**config.mk**
```make
export PLATFORM = asap7
export DESIGN_NAME = alu_exec_writeback_flat
export DESIGN_NICKNAME = d
export VERILOG_FILES = /design/src/rtl/alu_exec_writeback_if.sv /design/src/rtl/alu_exec_writeback.sv /design/src/flat_wrapper.sv
export SDC_FILE = /design/constraint.sdc
export NUM_CORES = 1
export LEC_CHECK = 0
export BUFFER_PORTS_ARGS = -buffer_cell BUFx2_ASAP7_75t_R
export CORE_MARGIN = 0.75
export CORE_UTILIZATION = 60
export CORNER = TC
export DETAILED_ROUTE_END_ITERATION = 16
export PLACE_DENSITY = 0.81
export SLEW_MARGIN = 0
export SYNTH_ARGS = -nofsm -noshare
export SYNTH_HDL_FRONTEND = slang
export SYNTH_SLANG_ARGS = --single-unit
```
**constraint.sdc**
```tcl
# times in ps, capacitances in fF
create_clock -name Clk -period 785 [get_ports Clk]
set_input_delay 78.5 -clock Clk [delete_from_list [all_inputs] [get_ports Clk]]
set_output_delay 78.5 -clock Clk [all_outputs]
set_load 1 [all_outputs]
```
**src/rtl/alu_exec_writeback_if.sv**
```systemverilog
// Instruction handshake, register-file read/write ports and status for alu_exec_writeback.
// slave is the execute stage's view; master is the upstream/register-file side.
interface alu_exec_writeback_if #(
  parameter int WIDTH  = 32,
  parameter int ADDR_W = 5
);
  logic              InValid;
  logic              InReady;
  logic [3:0]        AluOp;
  logic [ADDR_W-1:0] SrcReg1;
  logic [ADDR_W-1:0] SrcReg2;
  logic [ADDR_W-1:0] DestReg;
  logic [ADDR_W-1:0] ReadRegNum1;
  logic [ADDR_W-1:0] ReadRegNum2;
  logic [WIDTH-1:0]  ReadOut1;
  logic [WIDTH-1:0]  ReadOut2;
  logic              WriteEn;
  logic [ADDR_W-1:0] WriteRegNum;
  logic [WIDTH-1:0]  RegData;
  logic              Done;
  logic              OpErr;
  logic              Busy;

  modport slave (
    input  InValid, AluOp, SrcReg1, SrcReg2, DestReg, ReadOut1, ReadOut2,
    output InReady, ReadRegNum1, ReadRegNum2, WriteEn, WriteRegNum, RegData,
           Done, OpErr, Busy
  );

  modport master (
    output InValid, AluOp, SrcReg1, SrcReg2, DestReg, ReadOut1, ReadOut2,
    input  InReady, ReadRegNum1, ReadRegNum2, WriteEn, WriteRegNum, RegData,
           Done, OpErr, Busy
  );
endinterface

```
**src/rtl/alu_exec_writeback.sv**
```systemverilog
// Execute/writeback stage around a 2R1W register file: ALU ops retire 3 cycles after acceptance, MUL 34.
// One instruction in flight; InReady only in IDLE, so upstream holds InValid until accepted.
module alu_exec_writeback #(
  parameter int WIDTH  = 32,
  parameter int ADDR_W = 5
) (
  input logic                 Clk,
  input logic                 Reset,
  alu_exec_writeback_if.slave bus
);
  localparam int              CNT_W = $clog2(WIDTH);
  localparam logic [CNT_W-1:0] LAST = CNT_W'(WIDTH - 1);

  typedef enum logic [2:0] {IDLE, READ, EXEC, MUL, WB} state_t;

  state_t            r_state;
  logic [3:0]        r_op;
  logic [ADDR_W-1:0] r_src1;
  logic [ADDR_W-1:0] r_src2;
  logic [ADDR_W-1:0] r_dest;
  logic [WIDTH-1:0]  r_op_a;
  logic [WIDTH-1:0]  r_op_b;
  logic [WIDTH-1:0]  r_acc;
  logic [WIDTH-1:0]  r_result;
  logic [CNT_W-1:0]  r_cnt;
  logic              r_err;

  logic [WIDTH-1:0]  w_alu;
  logic              w_illegal;
  logic [WIDTH-1:0]  w_acc_next;

  always_comb begin
    w_alu     = '0;
    w_illegal = 1'b0;
    case (r_op)
      4'd0: w_alu = r_op_a + r_op_b;
      4'd1: w_alu = r_op_a - r_op_b;
      4'd2: w_alu = r_op_a & r_op_b;
      4'd3: w_alu = r_op_a | r_op_b;
      4'd4: w_alu = r_op_a ^ r_op_b;
      4'd5: w_alu = {{(WIDTH-1){1'b0}}, ($signed(r_op_a) < $signed(r_op_b))};
      4'd6: w_alu = r_op_a << r_op_b[4:0];
      4'd7: w_alu = r_op_a >> r_op_b[4:0];
      default: w_illegal = 1'b1;
    endcase
  end

  // One shift-add step: OpA walks left, OpB walks right, bit 0 of OpB gates the add.
  assign w_acc_next = r_acc + (r_op_b[0] ? r_op_a : '0);

  always_ff @(posedge Clk) begin
    if (Reset) begin
      r_state  <= IDLE;
      r_op     <= '0;
      r_src1   <= '0;
      r_src2   <= '0;
      r_dest   <= '0;
      r_op_a   <= '0;
      r_op_b   <= '0;
      r_acc    <= '0;
      r_result <= '0;
      r_cnt    <= '0;
      r_err    <= 1'b0;
    end else begin
      case (r_state)
        IDLE: begin
          if (bus.InValid) begin
            r_op    <= bus.AluOp;
            r_src1  <= bus.SrcReg1;
            r_src2  <= bus.SrcReg2;
            r_dest  <= bus.DestReg;
            r_err   <= 1'b0;
            r_state <= READ;
          end
        end
        READ: begin
          r_op_a  <= bus.ReadOut1;
          r_op_b  <= bus.ReadOut2;
          r_acc   <= '0;
          r_cnt   <= '0;
          r_state <= (r_op == 4'd8) ? MUL : EXEC;
        end
        EXEC: begin
          r_result <= w_alu;
          r_err    <= w_illegal;
          r_state  <= WB;
        end
        MUL: begin
          r_acc  <= w_acc_next;
          r_op_a <= r_op_a << 1;
          r_op_b <= r_op_b >> 1;
          r_cnt  <= r_cnt + 1'b1;
          if (r_cnt == LAST) begin
            r_result <= w_acc_next;
            r_state  <= WB;
          end
        end
        WB:      r_state <= IDLE;
        default: r_state <= IDLE;
      endcase
    end
  end

  // Reset gates InReady directly so an instruction is never taken in a reset cycle.
  assign bus.InReady     = (r_state == IDLE) && !Reset;
  assign bus.Busy        = (r_state != IDLE);
  assign bus.Done        = (r_state == WB);
  assign bus.WriteEn     = (r_state == WB) && !r_err;
  assign bus.OpErr       = (r_state == WB) && r_err;
  assign bus.ReadRegNum1 = r_src1;
  assign bus.ReadRegNum2 = r_src2;
  assign bus.WriteRegNum = r_dest;
  assign bus.RegData     = r_result;
endmodule

```
**src/flat_wrapper.sv**
```systemverilog
// flat-port wrapper written by rule: the top's interface ports become plain ports
module alu_exec_writeback_flat 
#(
  parameter int WIDTH  = 32,
  parameter int ADDR_W = 5
)
  (Clk, Reset, bus_InValid, bus_AluOp, bus_SrcReg1, bus_SrcReg2, bus_DestReg, bus_ReadOut1, bus_ReadOut2, bus_InReady, bus_ReadRegNum1, bus_ReadRegNum2, bus_WriteEn, bus_WriteRegNum, bus_RegData, bus_Done, bus_OpErr, bus_Busy);
  alu_exec_writeback_if #(.WIDTH(WIDTH), .ADDR_W(ADDR_W)) bus_i ();
  input logic Clk;
  input logic Reset;
  input wire logic [$bits(bus_i.InValid)-1:0] bus_InValid;
  input wire logic [$bits(bus_i.AluOp)-1:0] bus_AluOp;
  input wire logic [$bits(bus_i.SrcReg1)-1:0] bus_SrcReg1;
  input wire logic [$bits(bus_i.SrcReg2)-1:0] bus_SrcReg2;
  input wire logic [$bits(bus_i.DestReg)-1:0] bus_DestReg;
  input wire logic [$bits(bus_i.ReadOut1)-1:0] bus_ReadOut1;
  input wire logic [$bits(bus_i.ReadOut2)-1:0] bus_ReadOut2;
  output wire logic [$bits(bus_i.InReady)-1:0] bus_InReady;
  output wire logic [$bits(bus_i.ReadRegNum1)-1:0] bus_ReadRegNum1;
  output wire logic [$bits(bus_i.ReadRegNum2)-1:0] bus_ReadRegNum2;
  output wire logic [$bits(bus_i.WriteEn)-1:0] bus_WriteEn;
  output wire logic [$bits(bus_i.WriteRegNum)-1:0] bus_WriteRegNum;
  output wire logic [$bits(bus_i.RegData)-1:0] bus_RegData;
  output wire logic [$bits(bus_i.Done)-1:0] bus_Done;
  output wire logic [$bits(bus_i.OpErr)-1:0] bus_OpErr;
  output wire logic [$bits(bus_i.Busy)-1:0] bus_Busy;
  assign bus_i.InValid = bus_InValid;
  assign bus_i.AluOp = bus_AluOp;
  assign bus_i.SrcReg1 = bus_SrcReg1;
  assign bus_i.SrcReg2 = bus_SrcReg2;
  assign bus_i.DestReg = bus_DestReg;
  assign bus_i.ReadOut1 = bus_ReadOut1;
  assign bus_i.ReadOut2 = bus_ReadOut2;
  assign bus_InReady = bus_i.InReady;
  assign bus_ReadRegNum1 = bus_i.ReadRegNum1;
  assign bus_ReadRegNum2 = bus_i.ReadRegNum2;
  assign bus_WriteEn = bus_i.WriteEn;
  assign bus_WriteRegNum = bus_i.WriteRegNum;
  assign bus_RegData = bus_i.RegData;
  assign bus_Done = bus_i.Done;
  assign bus_OpErr = bus_i.OpErr;
  assign bus_Busy = bus_i.Busy;
  alu_exec_writeback #(.WIDTH(WIDTH), .ADDR_W(ADDR_W)) u_core (.Clk(Clk), .Reset(Reset), .bus(bus_i));
endmodule
```
**asap7_excerpts/config.mk**
```make
# Excerpt of asap7/config.mk
# A value set with ?= is a default, which the design's own settings replace.
export DONT_USE_CELLS          = *x1p*_ASAP7* *xp*_ASAP7*
export DONT_USE_CELLS          += SDF* ICG*
export IO_PLACER_H             ?= M4
export IO_PLACER_V             ?= M5
export MIN_ROUTING_LAYER       ?= M2
export MIN_CLK_ROUTING_LAYER   ?= M4
export MAX_ROUTING_LAYER       ?= M7
```
**asap7_excerpts/tech.lef**
```lef
# Excerpt of asap7/lef/asap7_tech_1x_201209.lef
LAYER M1
  TYPE ROUTING ;
  DIRECTION VERTICAL ;
  PITCH 0.036 ;
  WIDTH 0.018 ;
END M1
LAYER M2
  TYPE ROUTING ;
  DIRECTION HORIZONTAL ;
  WIDTH 0.018 ;
  PITCH 0.045 0.036 ;
END M2
LAYER M3
  TYPE ROUTING ;
  DIRECTION VERTICAL ;
  PITCH 0.036 ;
  WIDTH 0.018 ;
END M3
LAYER M4
  TYPE ROUTING ;
  DIRECTION HORIZONTAL ;
  PITCH 0.048 ;
  WIDTH 0.024 ;
END M4
LAYER M5
  TYPE ROUTING ;
  DIRECTION VERTICAL ;
  PITCH 0.048 ;
  WIDTH 0.024 ;
END M5
LAYER M6
  TYPE ROUTING ;
  DIRECTION HORIZONTAL ;
  PITCH 0.064 ;
  WIDTH 0.032 ;
END M6
LAYER M7
  TYPE ROUTING ;
  DIRECTION VERTICAL ;
  PITCH 0.064 ;
  WIDTH 0.032 ;
  TYPE ROUTING ;
  DIRECTION VERTICAL ;
END M7
# Excerpt of asap7/lef/asap7sc7p5t_28_R_1x_220121a.lef
SITE asap7sc7p5t
  CLASS CORE ;
  SIZE 0.054 BY 0.270 ;
END asap7sc7p5t
```
**asap7_excerpts/setRC.tcl**
```tcl
# Excerpt of asap7/setRC.tcl
# kohm/um and fF/um, for estimates until the routed wires are extracted.
set_layer_rc -layer M2 -resistance 4.62311E-02 -capacitance 1.84542E-01
set_layer_rc -layer M3 -resistance 3.63251E-02 -capacitance 1.53955E-01
set_layer_rc -layer M4 -resistance 2.03083E-02 -capacitance 1.89434E-01
set_layer_rc -layer M5 -resistance 1.93005E-02 -capacitance 1.71593E-01
set_layer_rc -layer M6 -resistance 1.18619E-02 -capacitance 1.76146E-01
set_layer_rc -layer M7 -resistance 1.25311E-02 -capacitance 1.47030E-01
set_wire_rc -signal -resistance 3.23151E-02 -capacitance 1.73323E-01
set_wire_rc -clock -resistance 5.13971E-02 -capacitance 1.44549E-01
```
**asap7_excerpts/cells.lib**
```liberty
/* An excerpt, not the whole library; the values are those that the flow read. Cells: for some kinds
   of gate, the type with the most instances after synthesis of the first run. It also covers part
   of the worst setup path after layout of the first run. Some of that path's arcs have their delay
   table, in full. Of an arc's conditions, only those that set its delay on the path are kept. The
   other tables are samples, cut to their first index points. All files have the units and
   conditions of the first. Everything else is left out. */
/* asap7/lib/NLDM/asap7sc7p5t_AO_RVT_TT_nldm_211120.lib.gz */
library (asap7sc7p5t_AO_RVT_TT_nldm_211120) {
  delay_model : table_lookup;
  capacitive_load_unit (1,ff);
  leakage_power_unit : "1pW";
  time_unit : "1ps";
  voltage_unit : "1V";
  input_threshold_pct_fall : 50;
  input_threshold_pct_rise : 50;
  nom_temperature : 25;
  nom_voltage : 0.7;
  output_threshold_pct_fall : 50;
  output_threshold_pct_rise : 50;
  slew_lower_threshold_pct_fall : 10;
  slew_lower_threshold_pct_rise : 10;
  slew_upper_threshold_pct_fall : 90;
  slew_upper_threshold_pct_rise : 90;
  operating_conditions (PVT_0P7V_25C) {
    process : 1;
    temperature : 25;
    voltage : 0.7;
  }
  lu_table_template (delay_template_7x7_x1) {
    variable_1 : input_net_transition;
    variable_2 : total_output_net_capacitance;
  }
  power_lut_template (power_template_7x7_x1) {
    variable_1 : input_transition_time;
    variable_2 : total_output_net_capacitance;
  }
  cell (AO21x1_ASAP7_75t_R) {
    area : 0.08748;
    leakage_power () {
      value : 121.333;
    }
    pin (Y) {
      direction : output;
      function : "(A1 * A2) + (B)";
      internal_power () {
        related_pin : "B";
        when : "(!A1 * !A2)";
        rise_power (power_template_7x7_x1) {
          index_1 ("5, 10, 20");
          index_2 ("0.72, 1.44");
          values ( \
            "0.101072, 0.105126", \
            "0.096912, 0.100737", \
            "0.092836, 0.0960597" \
          );
        }
      }
    }
    pin (A1) {
      direction : input;
      capacitance : 0.556025;
    }
    pin (A2) {
      direction : input;
      capacitance : 0.57002;
    }
    pin (B) {
      direction : input;
      capacitance : 0.570737;
    }
  }
  cell (AO31x2_ASAP7_75t_R) {
    area : 0.23328;
    pin (Y) {
      direction : output;
      function : "(A1 * A2 * A3) + (B)";
      timing () {
        related_pin : "B";
        timing_sense : positive_unate;
        timing_type : combinational;
        when : "(A1 * A2 * !A3)";
        cell_fall (delay_template_7x7_x1) {
          index_1 ("5, 10, 20, 40, 80, 160, 320");
          index_2 ("1.44, 2.88, 5.76, 11.52, 23.04, 46.08, 92.16");
          values ( \
            "19.6971, 22.7866, 28.0769, 37.7846, 56.6536, 94.1697, 169.031", \
            "21.2355, 24.3222, 29.609, 39.3205, 58.1913, 95.6987, 170.573", \
            "24.5099, 27.5614, 32.8447, 42.5675, 61.4427, 98.947, 173.825", \
            "30.0059, 33.1622, 38.4905, 48.2849, 67.1467, 104.651, 179.539", \
            "37.2534, 40.4915, 45.8532, 55.7515, 74.934, 112.481, 187.332", \
            "46.4913, 49.9737, 55.6013, 65.536, 84.5554, 122.335, 197.378", \
            "56.9417, 60.9477, 67.0097, 77.1048, 95.9955, 133.603, 208.747" \
          );
        }
      }
    }
    pin (A1) {
      direction : input;
      capacitance : 1.10756;
    }
    pin (A2) {
      direction : input;
      capacitance : 1.03094;
    }
    pin (A3) {
      direction : input;
      capacitance : 1.02065;
    }
    pin (B) {
      direction : input;
      capacitance : 0.911775;
    }
  }
}
/* asap7/lib/NLDM/asap7sc7p5t_INVBUF_RVT_TT_nldm_220122.lib.gz */
library (asap7sc7p5t_INVBUF_RVT_TT_nldm_211120) {
  lu_table_template (delay_template_7x7_x1) {
    variable_1 : input_net_transition;
    variable_2 : total_output_net_capacitance;
  }
  cell (BUFx10_ASAP7_75t_R) {
    area : 0.20412;
    pin (Y) {
      direction : output;
      function : "A";
      timing () {
        related_pin : "A";
        timing_sense : positive_unate;
        timing_type : combinational;
        cell_rise (delay_template_7x7_x1) {
          index_1 ("5, 10, 20, 40, 80, 160, 320");
          index_2 ("5.76, 11.52, 23.04, 46.08, 92.16, 184.32, 368.64");
          values ( \
            "19.7543, 22.9101, 28.3216, 38.2094, 57.3799, 95.3904, 171.286", \
            "21.4268, 24.5801, 29.9864, 39.885, 59.0502, 97.078, 172.979", \
            "24.9886, 28.1147, 33.5254, 43.3769, 62.5371, 100.559, 176.467", \
            "31.2305, 34.4001, 39.7424, 49.6565, 68.8049, 106.845, 182.744", \
            "39.9578, 43.2775, 48.8141, 58.7507, 77.9199, 115.952, 191.761", \
            "51.815, 55.4452, 61.2113, 71.3263, 90.4453, 128.637, 204.205", \
            "66.8494, 71.0219, 77.3301, 87.8187, 106.78, 144.551, 220.366" \
          );
        }
      }
    }
    pin (A) {
      direction : input;
      capacitance : 1.20694;
    }
  }
  cell (BUFx2_ASAP7_75t_R) {
    area : 0.0729;
    leakage_power () {
      value : 136.426;
    }
    pin (Y) {
      direction : output;
      function : "A";
    }
    pin (A) {
      direction : input;
      capacitance : 0.534279;
    }
  }
}
/* asap7/lib/NLDM/asap7sc7p5t_OA_RVT_TT_nldm_211120.lib.gz */
library (asap7sc7p5t_OA_RVT_TT_nldm_211120) {
  power_lut_template (power_template_7x7_x1) {
    variable_1 : input_transition_time;
    variable_2 : total_output_net_capacitance;
  }
  cell (OA211x2_ASAP7_75t_R) {
    area : 0.11664;
    leakage_power () {
      value : 158.446;
    }
    pin (Y) {
      direction : output;
      function : "(A1 * B * C) + (A2 * B * C)";
      internal_power () {
        related_pin : "C";
        when : "(!A1 * A2 * B)";
        rise_power (power_template_7x7_x1) {
          index_1 ("5, 10");
          index_2 ("1.44, 2.88");
          values ( \
            "0.182451, 0.188444", \
            "0.18054, 0.186668" \
          );
        }
      }
    }
    pin (A1) {
      direction : input;
      capacitance : 0.488092;
    }
    pin (A2) {
      direction : input;
      capacitance : 0.516908;
    }
    pin (B) {
      direction : input;
      capacitance : 0.393812;
    }
    pin (C) {
      direction : input;
      capacitance : 0.404454;
    }
  }
}
/* asap7/lib/NLDM/asap7sc7p5t_SIMPLE_RVT_TT_nldm_211120.lib.gz */
library (asap7sc7p5t_SIMPLE_RVT_TT_nldm_211120) {
  lu_table_template (delay_template_7x7_x1) {
    variable_1 : input_net_transition;
    variable_2 : total_output_net_capacitance;
  }
  cell (NOR3x1_ASAP7_75t_R) {
    area : 0.16038;
    pin (Y) {
      direction : output;
      function : "(!A * !B * !C)";
      timing () {
        related_pin : "C";
        timing_sense : negative_unate;
        timing_type : combinational;
        cell_fall (delay_template_7x7_x1) {
          index_1 ("5, 10, 20, 40, 80, 160, 320");
          index_2 ("0.72, 1.44, 2.88, 5.76, 11.52, 23.04, 46.08");
          values ( \
            "11.7411, 14.3339, 19.2922, 28.8843, 47.8116, 85.3838, 160.303", \
            "13.4164, 16.0082, 21.0258, 30.6595, 49.614, 87.1854, 162.123", \
            "16.862, 19.4781, 24.4035, 34.028, 52.8064, 90.4229, 165.378", \
            "22.7289, 25.9402, 31.5475, 41.219, 59.9413, 97.4665, 172.352", \
            "30.9844, 35.3639, 42.6859, 54.9793, 74.7082, 112.016, 186.539", \
            "42.6988, 48.478, 58.1734, 74.6701, 100.455, 141.363, 215.753", \
            "59.802, 67.2251, 80.3702, 102.63, 137.595, 191.352, 274.536" \
          );
        }
      }
    }
    pin (A) {
      direction : input;
      capacitance : 1.31584;
    }
    pin (B) {
      direction : input;
      capacitance : 1.27821;
    }
    pin (C) {
      direction : input;
      capacitance : 1.2352;
    }
  }
}
```
* Word level (Yosys, flattened, before mapping)
Index checks and enable logic that the tools add are counted.
** Storage, ports and cells
- Word-level logic and storage cells :: 67
- Flip-flop bits (word level) :: 156
- Output and inout port bits :: 52
** Operators by class
- Mux-type cells :: 15
- $lt $le $gt $ge :: 1
- Shift operators :: 2
- Add/subtract/negate cells :: 4
- Equality and inequality tests :: 15
- Bitwise gates (word level) :: 3
- Reduce and logical (&&, ||, !) cells :: 16
** Operator list (count)
- 32-bit case mux with 2 select lines :: 4
- 32-bit case mux with 8 select lines :: 1
- 32-bit adder :: 2
- 32-bit 2-to-1 mux :: 2
- 32-bit AND :: 1
- 32-bit less-than comparator :: 1
- 32-bit bitwise OR :: 1
- 32-bit by 5-bit << shifter with 32-bit output :: 1
- 32-bit by 5-bit >> shifter with 32-bit output :: 1
- 32-bit subtractor :: 1
- 32-bit bitwise XOR :: 1
- 4-bit by 3-bit equality test with 1-bit output (second input constant) :: 4
- 3-bit case mux with 4 select lines :: 1
- 5-bit case mux with 2 select lines :: 1
- 4-bit by 2-bit equality test with 1-bit output (second input constant) :: 2
- 2-bit AND reduction :: 4
- 8-bit OR reduction :: 1
- 3-bit by 2-bit equality test with 1-bit output (second input constant) :: 2
- 3-bit 2-to-1 mux :: 2
- 2-bit nonzero test :: 3
- 5-bit by 1-bit adder with 5-bit output (second input constant) :: 1
- 5-bit equality test (second input constant) :: 1
- 4-bit by 1-bit equality test with 1-bit output (second input constant) :: 1
- 4-bit equality test (second input constant) :: 1
- other kinds (11) :: 16

* Longest topological paths before layout
Gate-level depths: netlist of the first run.
- Depth in word-level cells :: 4
- Gate-level depth with buffers :: 18
- Gate-level depth less buffers :: 12

* Least setup slack after synthesis of the first run
No wires, ideal clock.
- Path kind :: flip-flop to flip-flop
- From :: reg u_core.r_op_b[0]
- To :: reg u_core.r_result[28], in the netlist u_core.bus.RegData[28]
- Stages on the path, launching flop included :: 19
- Clock period less this slack :: 624.1 ps
- Slack :: 160.9 ps
- Data arrival time :: 603.6 ps
- Path through :: DFFHQNx1 > BUFx12f > BUFx2 > BUFx2 > BUFx2 > BUFx2 > BUFx2 > NOR2x1 > FAx1 > MAJx2 > MAJx2 > OA211x2 > OA211x2 > OA21x2 > OR2x2 > AO21x1 > OA211x2 > OA31x2 > AOI221x1
** Between the ends
- Cells in the longest elaborated chain, start to end :: 4
- Elaborated cells on any way between the ends :: 9
** Ends and longest elaborated chain
- start: declaration :: RTL line alu_exec_writeback.sv:22 : logic [WIDTH-1:0] r_op_b;
- start signal: assignment :: RTL line alu_exec_writeback.sv:78 : r_op_b <= bus.ReadOut2;
- start signal: assignment :: RTL line alu_exec_writeback.sv:91 : r_op_b <= r_op_b >> 1;
- branches (longest 3 deep; another with 32-bit subtractor)
- 32-bit case mux with 2 select lines (*) :: RTL line alu_exec_writeback.sv:65 : case (r_state)
- end signal: assignment :: RTL line alu_exec_writeback.sv:84 : r_result <= w_alu;
- end signal: assignment :: RTL line alu_exec_writeback.sv:94 : r_result <= w_acc_next;
- end: declaration :: RTL line alu_exec_writeback.sv:24 : logic [WIDTH-1:0] r_result;
Every way passes the cells marked *. The select of a mux whose other input is x is not followed.
A chain may end at the register's enable or synchronous reset.

* Final worst setup path of the first run
- From :: reg u_core.r_op_b[0]
- To :: reg u_core.r_result[30], in the netlist u_core.bus.RegData[30]
Same word-level chain as after synthesis.

* Cells and area after synthesis of the first run, for the excerpt's cell types
** Instances and area
- OA211x2 :: count 251, area of all instances 29.277 um^2
- BUFx2 :: count 234, area of all instances 17.059 um^2
- AO21x1 :: count 197, area of all instances 17.234 um^2
- NOR3x1 :: count 8, area of all instances 1.283 um^2
- AO31x2 :: count 5, area of all instances 1.166 um^2
- other types (44) :: count 1843, area of all instances 226.792 um^2
- all cells :: count 2538, area of all instances 292.810 um^2

* Slew, load and delay along the final worst setup path of the first run
Extracted parasitics: loads include the wires, and delays are computed at the effective capacitance, not at the whole load.
** Start of the path
- Path kind :: flip-flop to flip-flop
- Clock arrival at the launching flip-flop :: 90.9 ps
** Arcs
- DFFHQNx3 :: arc CLK to QN, edges rise to rise, wire delay to the input 0.0 ps, input slew 14.4 ps, fanout 2, output load 3.06 fF, arc delay 68.2 ps, arrival at the output 159.1 ps
- BUFx10 :: arc A to Y, edges rise to rise, wire delay to the input 0.2 ps, input slew 28.9 ps, fanout 122, output load 103.17 fF, arc delay 42.4 ps, arrival at the output 201.7 ps
- NOR3x1 :: arc C to Y, edges rise to fall, wire delay to the input 91.6 ps, input slew 297.0 ps, fanout 2, output load 1.80 fF, arc delay 67.7 ps, arrival at the output 361.0 ps
- OR4x1 :: arc B to Y, edges fall to fall, wire delay to the input 0.2 ps, input slew 67.7 ps, fanout 2, output load 2.43 fF, arc delay 55.9 ps, arrival at the output 417.1 ps
- AO31x2 :: arc B to Y, edges fall to fall, wire delay to the input 0.3 ps, input slew 27.5 ps, fanout 5, output load 4.55 fF, arc delay 32.3 ps, arrival at the output 449.7 ps
- OR3x1 :: arc B to Y, edges fall to fall, wire delay to the input 0.5 ps, input slew 21.1 ps, fanout 3, output load 2.13 fF, arc delay 37.5 ps, arrival at the output 487.7 ps
- OA222x2 :: arc C2 to Y, edges fall to fall, wire delay to the input 0.2 ps, input slew 22.3 ps, fanout 1, output load 1.58 fF, arc delay 36.6 ps, arrival at the output 524.5 ps
- OA22x2 :: arc B2 to Y, edges fall to fall, wire delay to the input 0.3 ps, input slew 21.1 ps, fanout 3, output load 4.01 fF, arc delay 36.8 ps, arrival at the output 561.7 ps
- AND2x4 :: arc A to Y, edges fall to fall, wire delay to the input 0.4 ps, input slew 24.0 ps, fanout 2, output load 2.15 fF, arc delay 25.3 ps, arrival at the output 587.4 ps
- OA211x2 :: arc A1 to Y, edges fall to fall, wire delay to the input 0.1 ps, input slew 9.6 ps, fanout 2, output load 2.13 fF, arc delay 34.6 ps, arrival at the output 622.1 ps
- AND4x1 :: arc D to Y, edges fall to fall, wire delay to the input 0.2 ps, input slew 18.0 ps, fanout 1, output load 1.19 fF, arc delay 22.4 ps, arrival at the output 644.6 ps
- AOI211x1 :: arc B to Y, edges fall to rise, wire delay to the input 0.2 ps, input slew 13.3 ps, fanout 1, output load 0.64 fF, arc delay 14.6 ps, arrival at the output 659.4 ps
** At the end point
- Data arrival time :: 659.4 ps
- Required time :: 849.8 ps
- Slack :: 190.4 ps

==> results of run 1 <==
## flip-flops by register name, indices dropped and copies added, names as in the netlist
register and flops:
u_core.bus.ReadRegNum1 5, u_core.bus.ReadRegNum2 5, u_core.bus.RegData 32, u_core.bus.WriteRegNum 5
u_core.r_acc 32, u_core.r_cnt 5, u_core.r_err 1, u_core.r_op 4
u_core.r_op_a 32, u_core.r_op_b 32, u_core.r_state 3
## kinds of logic after synthesis
logic type	Yosys count	synth area share, %
fa+ha+maj	49	2.27
compound gates	1004	41.4
simple gates	786	24.4
buf+inv	417	9.41
xor+xnor	126	6.96
flops	156	15.5
## layer usage
layer,vias to the layer above,GRT usage (%)
M5,16,4.18
M3,2831,34.5
M4,348,6.32
M7,-,0.171
M1,9079,-
M6,2,0.189
M2,13581,40.1
## area by class of cell
class	instances	area, µm²	area share [%]
well taps	162	4.72	1.59
multi-input cells	1965	220	73.9
clock buffers	19	5.82	1.96
repair buffers	162	12.6	4.24
clock inverters	13	2.35	0.789
flip-flops and latches	156	45.6	15.3
inverters	147	6.53	2.20
## path summary, 6_finish.rpt
check	from	endpoint	slack (ps)	cells past startpoint
max	u_core.r_op_b[0]	u_core.bus.RegData[30]	190	11
min	bus_AluOp[1]	u_core.r_op[1]	21	2
max reg2reg	u_core.r_op_b[0]	u_core.bus.RegData[30]	190	11
min reg2reg	u_core.bus.RegData[3]	u_core.bus.RegData[3]	58	1
## synthesized netlist by cell type, types with 58 or more instances
| cell type | count |
|---|---|
| OA21x2 | 190 |
| DFFHQNx1 | 156 |
| OA211x2 | 251 |
| AOI211x1 | 83 |
| AO21x1 | 197 |
| XNOR2x2 | 92 |
| NOR2x1 | 110 |
| NAND2x1 | 149 |
| BUFx2 | 234 |
| AND3x1 | 58 |
| OR2x2 | 120 |
| AND2x2 | 138 |
| OR3x1 | 113 |
| INVx1 | 144 |
## worst reg2reg max path, stage by stage (launching register included)
cell and delay, ps:
DFFHQNx3 68, BUFx10 43, NOR3x1 159, OR4x1 56
AO31x2 33, OR3x1 38, OA222x2 37, OA22x2 37
AND2x4 26, OA211x2 35, AND4x1 23, AOI211x1 15
## through the flow
step,utilization (%),hold slack [ps],power (mW)
after floorplan,-,56.4,1.01
after global placement,60.0,58.5,1.09
after detailed placement,60.0,58.4,1.09
after CTS,61.7,12.5,1.38
after global routing,61.7,19.7,1.43
final,61.7,21.4,1.40
## cell usage in the layout, fill, tap and decap left out, drive strengths merged, types with 7 or more instances in the layout
cell type  instances
AOI221            14
AND2             139
OAI22              7
AO221             32
INV              156
AND4              20
OAI21             53
NOR3               9
OA21             190
XOR2              23
BUF              181
NOR2             110
OR4               41
OA22              21
MAJ               46
AOI211            83
OR2              120
AO211             10
AO22              46
DFFHQN           156
AO21             199
AOI21             40
OA211            251
OR3              113
OR5               14
AO32              12
OA222             25
XNOR2            103
NAND2            149
AND5               9
AND3              58
## where the power goes
group          switching [mW]  internal [mW]  leakage (nW)
sequential             0.0760          0.275          35.1
clock                   0.123          0.170          11.1
combinational           0.389          0.370           233
==> reports/qor.yml, run 1 <==
leakagePower_nw: 280
die_w_um: 23.6
finalSetupTns_ps: 0
critical_path_required_ps: 850
slew_headroom_pct: 3.62
netlist_area_um2: 293
cts_root_buffer: "BUFx8"
crit_family: "simple AND/OR/NAND/NOR gates"
dieArea_um2: 557
synth_top_area_share_pct: 15.5
critPathBufInv: 1
grt_use_total_pct: 17.5
grt_pass1_vias: 21913
tightest_slew_ps: 308
start_util_pct: 60.8
pin_count: 138
yosysWarnings: 1
place_area_um2: 289
dr_wl_m4_um: 1500
synthTopCellsByArea: "DFFHQNx1 (16%), OA211x2 (10%), OA21x2 (6.6%)"
cts_setup_buffers: 0
coreArea_um2: 482
ys_types: 49
stdcell_area_um2: 297
cts_buffers: 17
drt_iter0_drc: 974
top_layer_used: "M7"
viasPerCell: 9.85
h-tree-depth: 4
ant_nets: 0
area_growth_pct: 1.57
min_path_type: "in2reg"
post_cts_resized: 0
rsz0062_at_grt: "false"
crit_chain: "BUFx10 > NOR3x1 > OR4x1 > AO31x2 > OR3x1 > OA222x2 > OA22x2 > AND2x4 > OA211x2 > AND4x1 > AOI211x1"
ys_seq_area_share_pct: 15.5
cts_tree: "built"
fin_crit_sh_pct: 75.7
max_stage_delay_ps: 68
io_buffers: 137
clk_latency_ps: 91
syn_nets: 2627
critPathLaunchType: "flop"
max_cap_viol_count: 0
drive_gt1_share_pct: 46.4
worstPathMaxFanout: 122
synth-async-reset-ratio_pct: 0
fin_skew_ps: 15.1
route.m3.wl_um: 3970
overflow: 0
wl_m2_um: 2560
ir_drop_mv: 4.53
placedCellCount: 2592
instances_no_fill: 2624
finalHoldViolations: 0
fmax_mhz: 1680
worstSetupPathType: "reg2reg"
crit_slowest_cell: "DFFHQNx3"
cts.sinks: 156
drt_wl_total_um: 8350
grt_max_degree: 123
drc_errors: 0
rows: 81
dr.pass1.iters: 5
status: "finished clean"
synthesis.instances: 2538
route.detailed.wl_per_inst_um: 3.18
nets: 2538
yosys.area.top_type: "DFFHQNx1"
syn_area_per_cell_um2: 0.115
diodes: 0
vias: 25857
fillCellCount: 2455
cts_buffer_depth: 2
preCtsSetupSlack_ps: 231
die_h_um: 23.6
hpwl_um: 6140
drv_slew: 0
holdBufCountCts: 0
powerDensity_nw_per_um2: 4720
place_congestion: 0.698
setup-violations-final: 0
worstPathArrival_ps: 659
period_needed_ps: 595
grt_pass1_wl_um: 12400
synth_seq_cells: 156
worst_slack_ps: 190
end_kind: "flop"
clkTransAtPathRegs_ps: 15
synth_top_flop_cell: "DFFHQNx1"
(Power assumes the default switching activity.)
==> run 2, diff against run 1 <==
Settings changed: CORE_UTILIZATION 60 to 57, PLACE_DENSITY 0.81 to 0.8.
Clock period 785 ps to 505 ps, I/O delays scaled along.
==> run 2 against run 1 <==
Against the previous run:
- final area up 3.9%
- final cell count up 4.5%
- highest routed layer is now M6
- core utilization decreased by 0.81 points
==> reports/qor.yml, run 2 (synthesis gave the netlist of run 1 again) <==
cts_buffers: 17  # unchanged
drt_iter0_drc: 928  # -4.7%
area_growth_pct: 5.48
max_cap_viol_count: 0  # unchanged
leakagePower_nw: 299  # +6.9%
rr_worst_depth: 9  # -2
cts_setup_buffers: 0  # unchanged
fmax_mhz: 1980  # +18%
placedCellCount: 2690  # +3.8%
final_core_util_pct: 60.9  # -0.81 points
post_cts_resized: 0  # unchanged
dieArea_um2: 584  # +4.9%
powerDensity_nw_per_um2: 7260  # +54%
diodes: 0  # unchanged
drc_errors: 0  # unchanged
hold_start: "bus_ReadOut1[28]"
place_area_um2: 299  # +3.3%
r2r-start: "u_core.r_op_b[0]"
vias: 26716  # +3.3%
cts_tree: "built"
viasPerCell: 9.75  # -1.1%
worstPathMaxFanout: 67  # -45%
cts_root_buffer: "BUFx8"
place_congestion: 0.708  # +1.4%
worstPathArrival_ps: 564  # -96 ps
critical_path_required_ps: 565  # -285 ps
slew_headroom_pct: 7.24  # +3.6 points
r2r-end: "u_core.bus.RegData[9]"
instances_no_fill: 2741  # +4.5%
cts.sinks: 156  # unchanged
rrSetupSlack_ps: 0.9  # -190 ps
dr_wl_m4_um: 1430  # -5.1%
pin_count: 138  # unchanged
die_w_um: 24.2  # +2.4%
period_needed_ps: 504  # -90.5 ps
route.detailed.wl_per_inst_um: 3.14  # -1.2%
ant_nets: 0  # unchanged
setup-violations-final: 0  # unchanged
grt_max_degree: 94  # -24%
clkTransAtPathRegs_ps: 18  # +3 ps
grt_pass1_vias: 22320  # +1.9%
dr.pass1.iters: 7  # +2
holdPathEnd: "u_core.r_op_a[28]"
start_util_pct: 57.7  # -3.0 points
final_common_cell: "OA211x2"
rows: 83  # +2.5%
critPathLaunchType: "flop"
cts_buffer_depth: 2  # unchanged
hold_depth: 4  # +2
clk_latency_ps: 90  # about the same
coreArea_um2: 507  # +5.2%
fin_crit_sh_pct: 99.8  # +24 points
wl_m2_um: 2700  # +5.2%
die_h_um: 24.2  # +2.4%
drt_wl_total_um: 8620  # +3.2%
fillCellCount: 2555  # +4.1%
grt_pass1_wl_um: 12700  # +2.5%
rsz0062_at_grt: "false"
min_path_type: "in2reg"
finalHoldViolations: 0  # unchanged
holdBufCountCts: 19  # +19
fin_skew_ps: 15.2  # +0.0412 ps
total_power_mw: 2.24  # +60%
hpwl_um: 6560  # +6.8%
finalSetupTns_ps: 0  # unchanged
worstSetupPathType: "reg2reg"
ir_drop_mv: 3.74  # -17%
status: "finished clean"
layout_common_cells: "OA211x2 (251), AO21x1 (197), OA21x2 (190), BUFx2 (156), DFFHQNx1 (151)"
drv_slew: 0  # unchanged
h-tree-depth: 4  # unchanged
overflow: 0  # unchanged
drive_gt1_share_pct: 48.8  # +2.4 points
grt_use_total_pct: 17.2  # -0.28 points
end_kind: "flop"
nets: 2651  # +4.5%
stdcell_area_um2: 309  # +3.9%
tightest_slew_ps: 297  # -11.6 ps
io_buffers: 137  # unchanged
route.m3.wl_um: 4210  # +5.9%
run 2: layout make-up:
class,instances,area [µm²],share of cell area [%]
clock buffer,20,6.02,1.95
clock inverter,12,2.65,0.859
inverter,147,6.53,2.11
multi-input combinational,1965,220,71.2
sequential,156,45.6,14.8
tap,166,4.84,1.57
timing repair buffer,275,23.4,7.57
run 2: worst max-delay path by stage:
stage                                   endpoint  cells past startpoint  slack, ps              from
after floorplan           u_core.bus.RegData[28]                     18        -17  u_core.r_op_b[0]
after global placement    u_core.bus.RegData[30]                     12         30  u_core.r_op_b[0]
after detailed placement  u_core.bus.RegData[29]                     10         27  u_core.r_op_b[0]
after CTS                 u_core.bus.RegData[28]                     12         16  u_core.r_op_b[0]
after global routing      u_core.bus.RegData[30]                     12          5  u_core.r_op_b[0]
final                      u_core.bus.RegData[9]                      9        0.9  u_core.r_op_b[0]
run 2: critical path, cell delays in order (launching register included):
cell and delay [ps]:
DFFHQNx3 78, BUFx3 54, OA211x2 88, OR3x1 38, AND2x2 27, OA222x2 30
OA211x2 40, OA211x2 40, OA211x2 34, AOI211x1 15
run 2: through the flow:
step | setup WS [ps] | hold WS [ps]
6_report | 0.858 | 2.11
3_5_place_dp | 27.0 | 58.0
2_1_floorplan | -17.2 | 56.4
5_1_grt | 5.23 | 0.778
3_3_place_gp | 30.0 | 58.6
4_1_cts | 16.5 | 5.50
run 2: report_power, final:
part	total [mW]	internal [mW]	switching, mW
clock	0.464	0.271	0.193
combinational	1.29	0.612	0.681
sequential	0.486	0.427	0.0591
total	2.24	1.31	0.933
run 2: layer usage:
layer	vias up	GRT usage [%]	part of all wire [%]
M3	2822	35.4	49
M7	-	0	0
M6	0	0	0.28
M1	9308	-	-
M4	294	5.31	17
M2	14270	39.2	31
M5	22	3.32	3.1
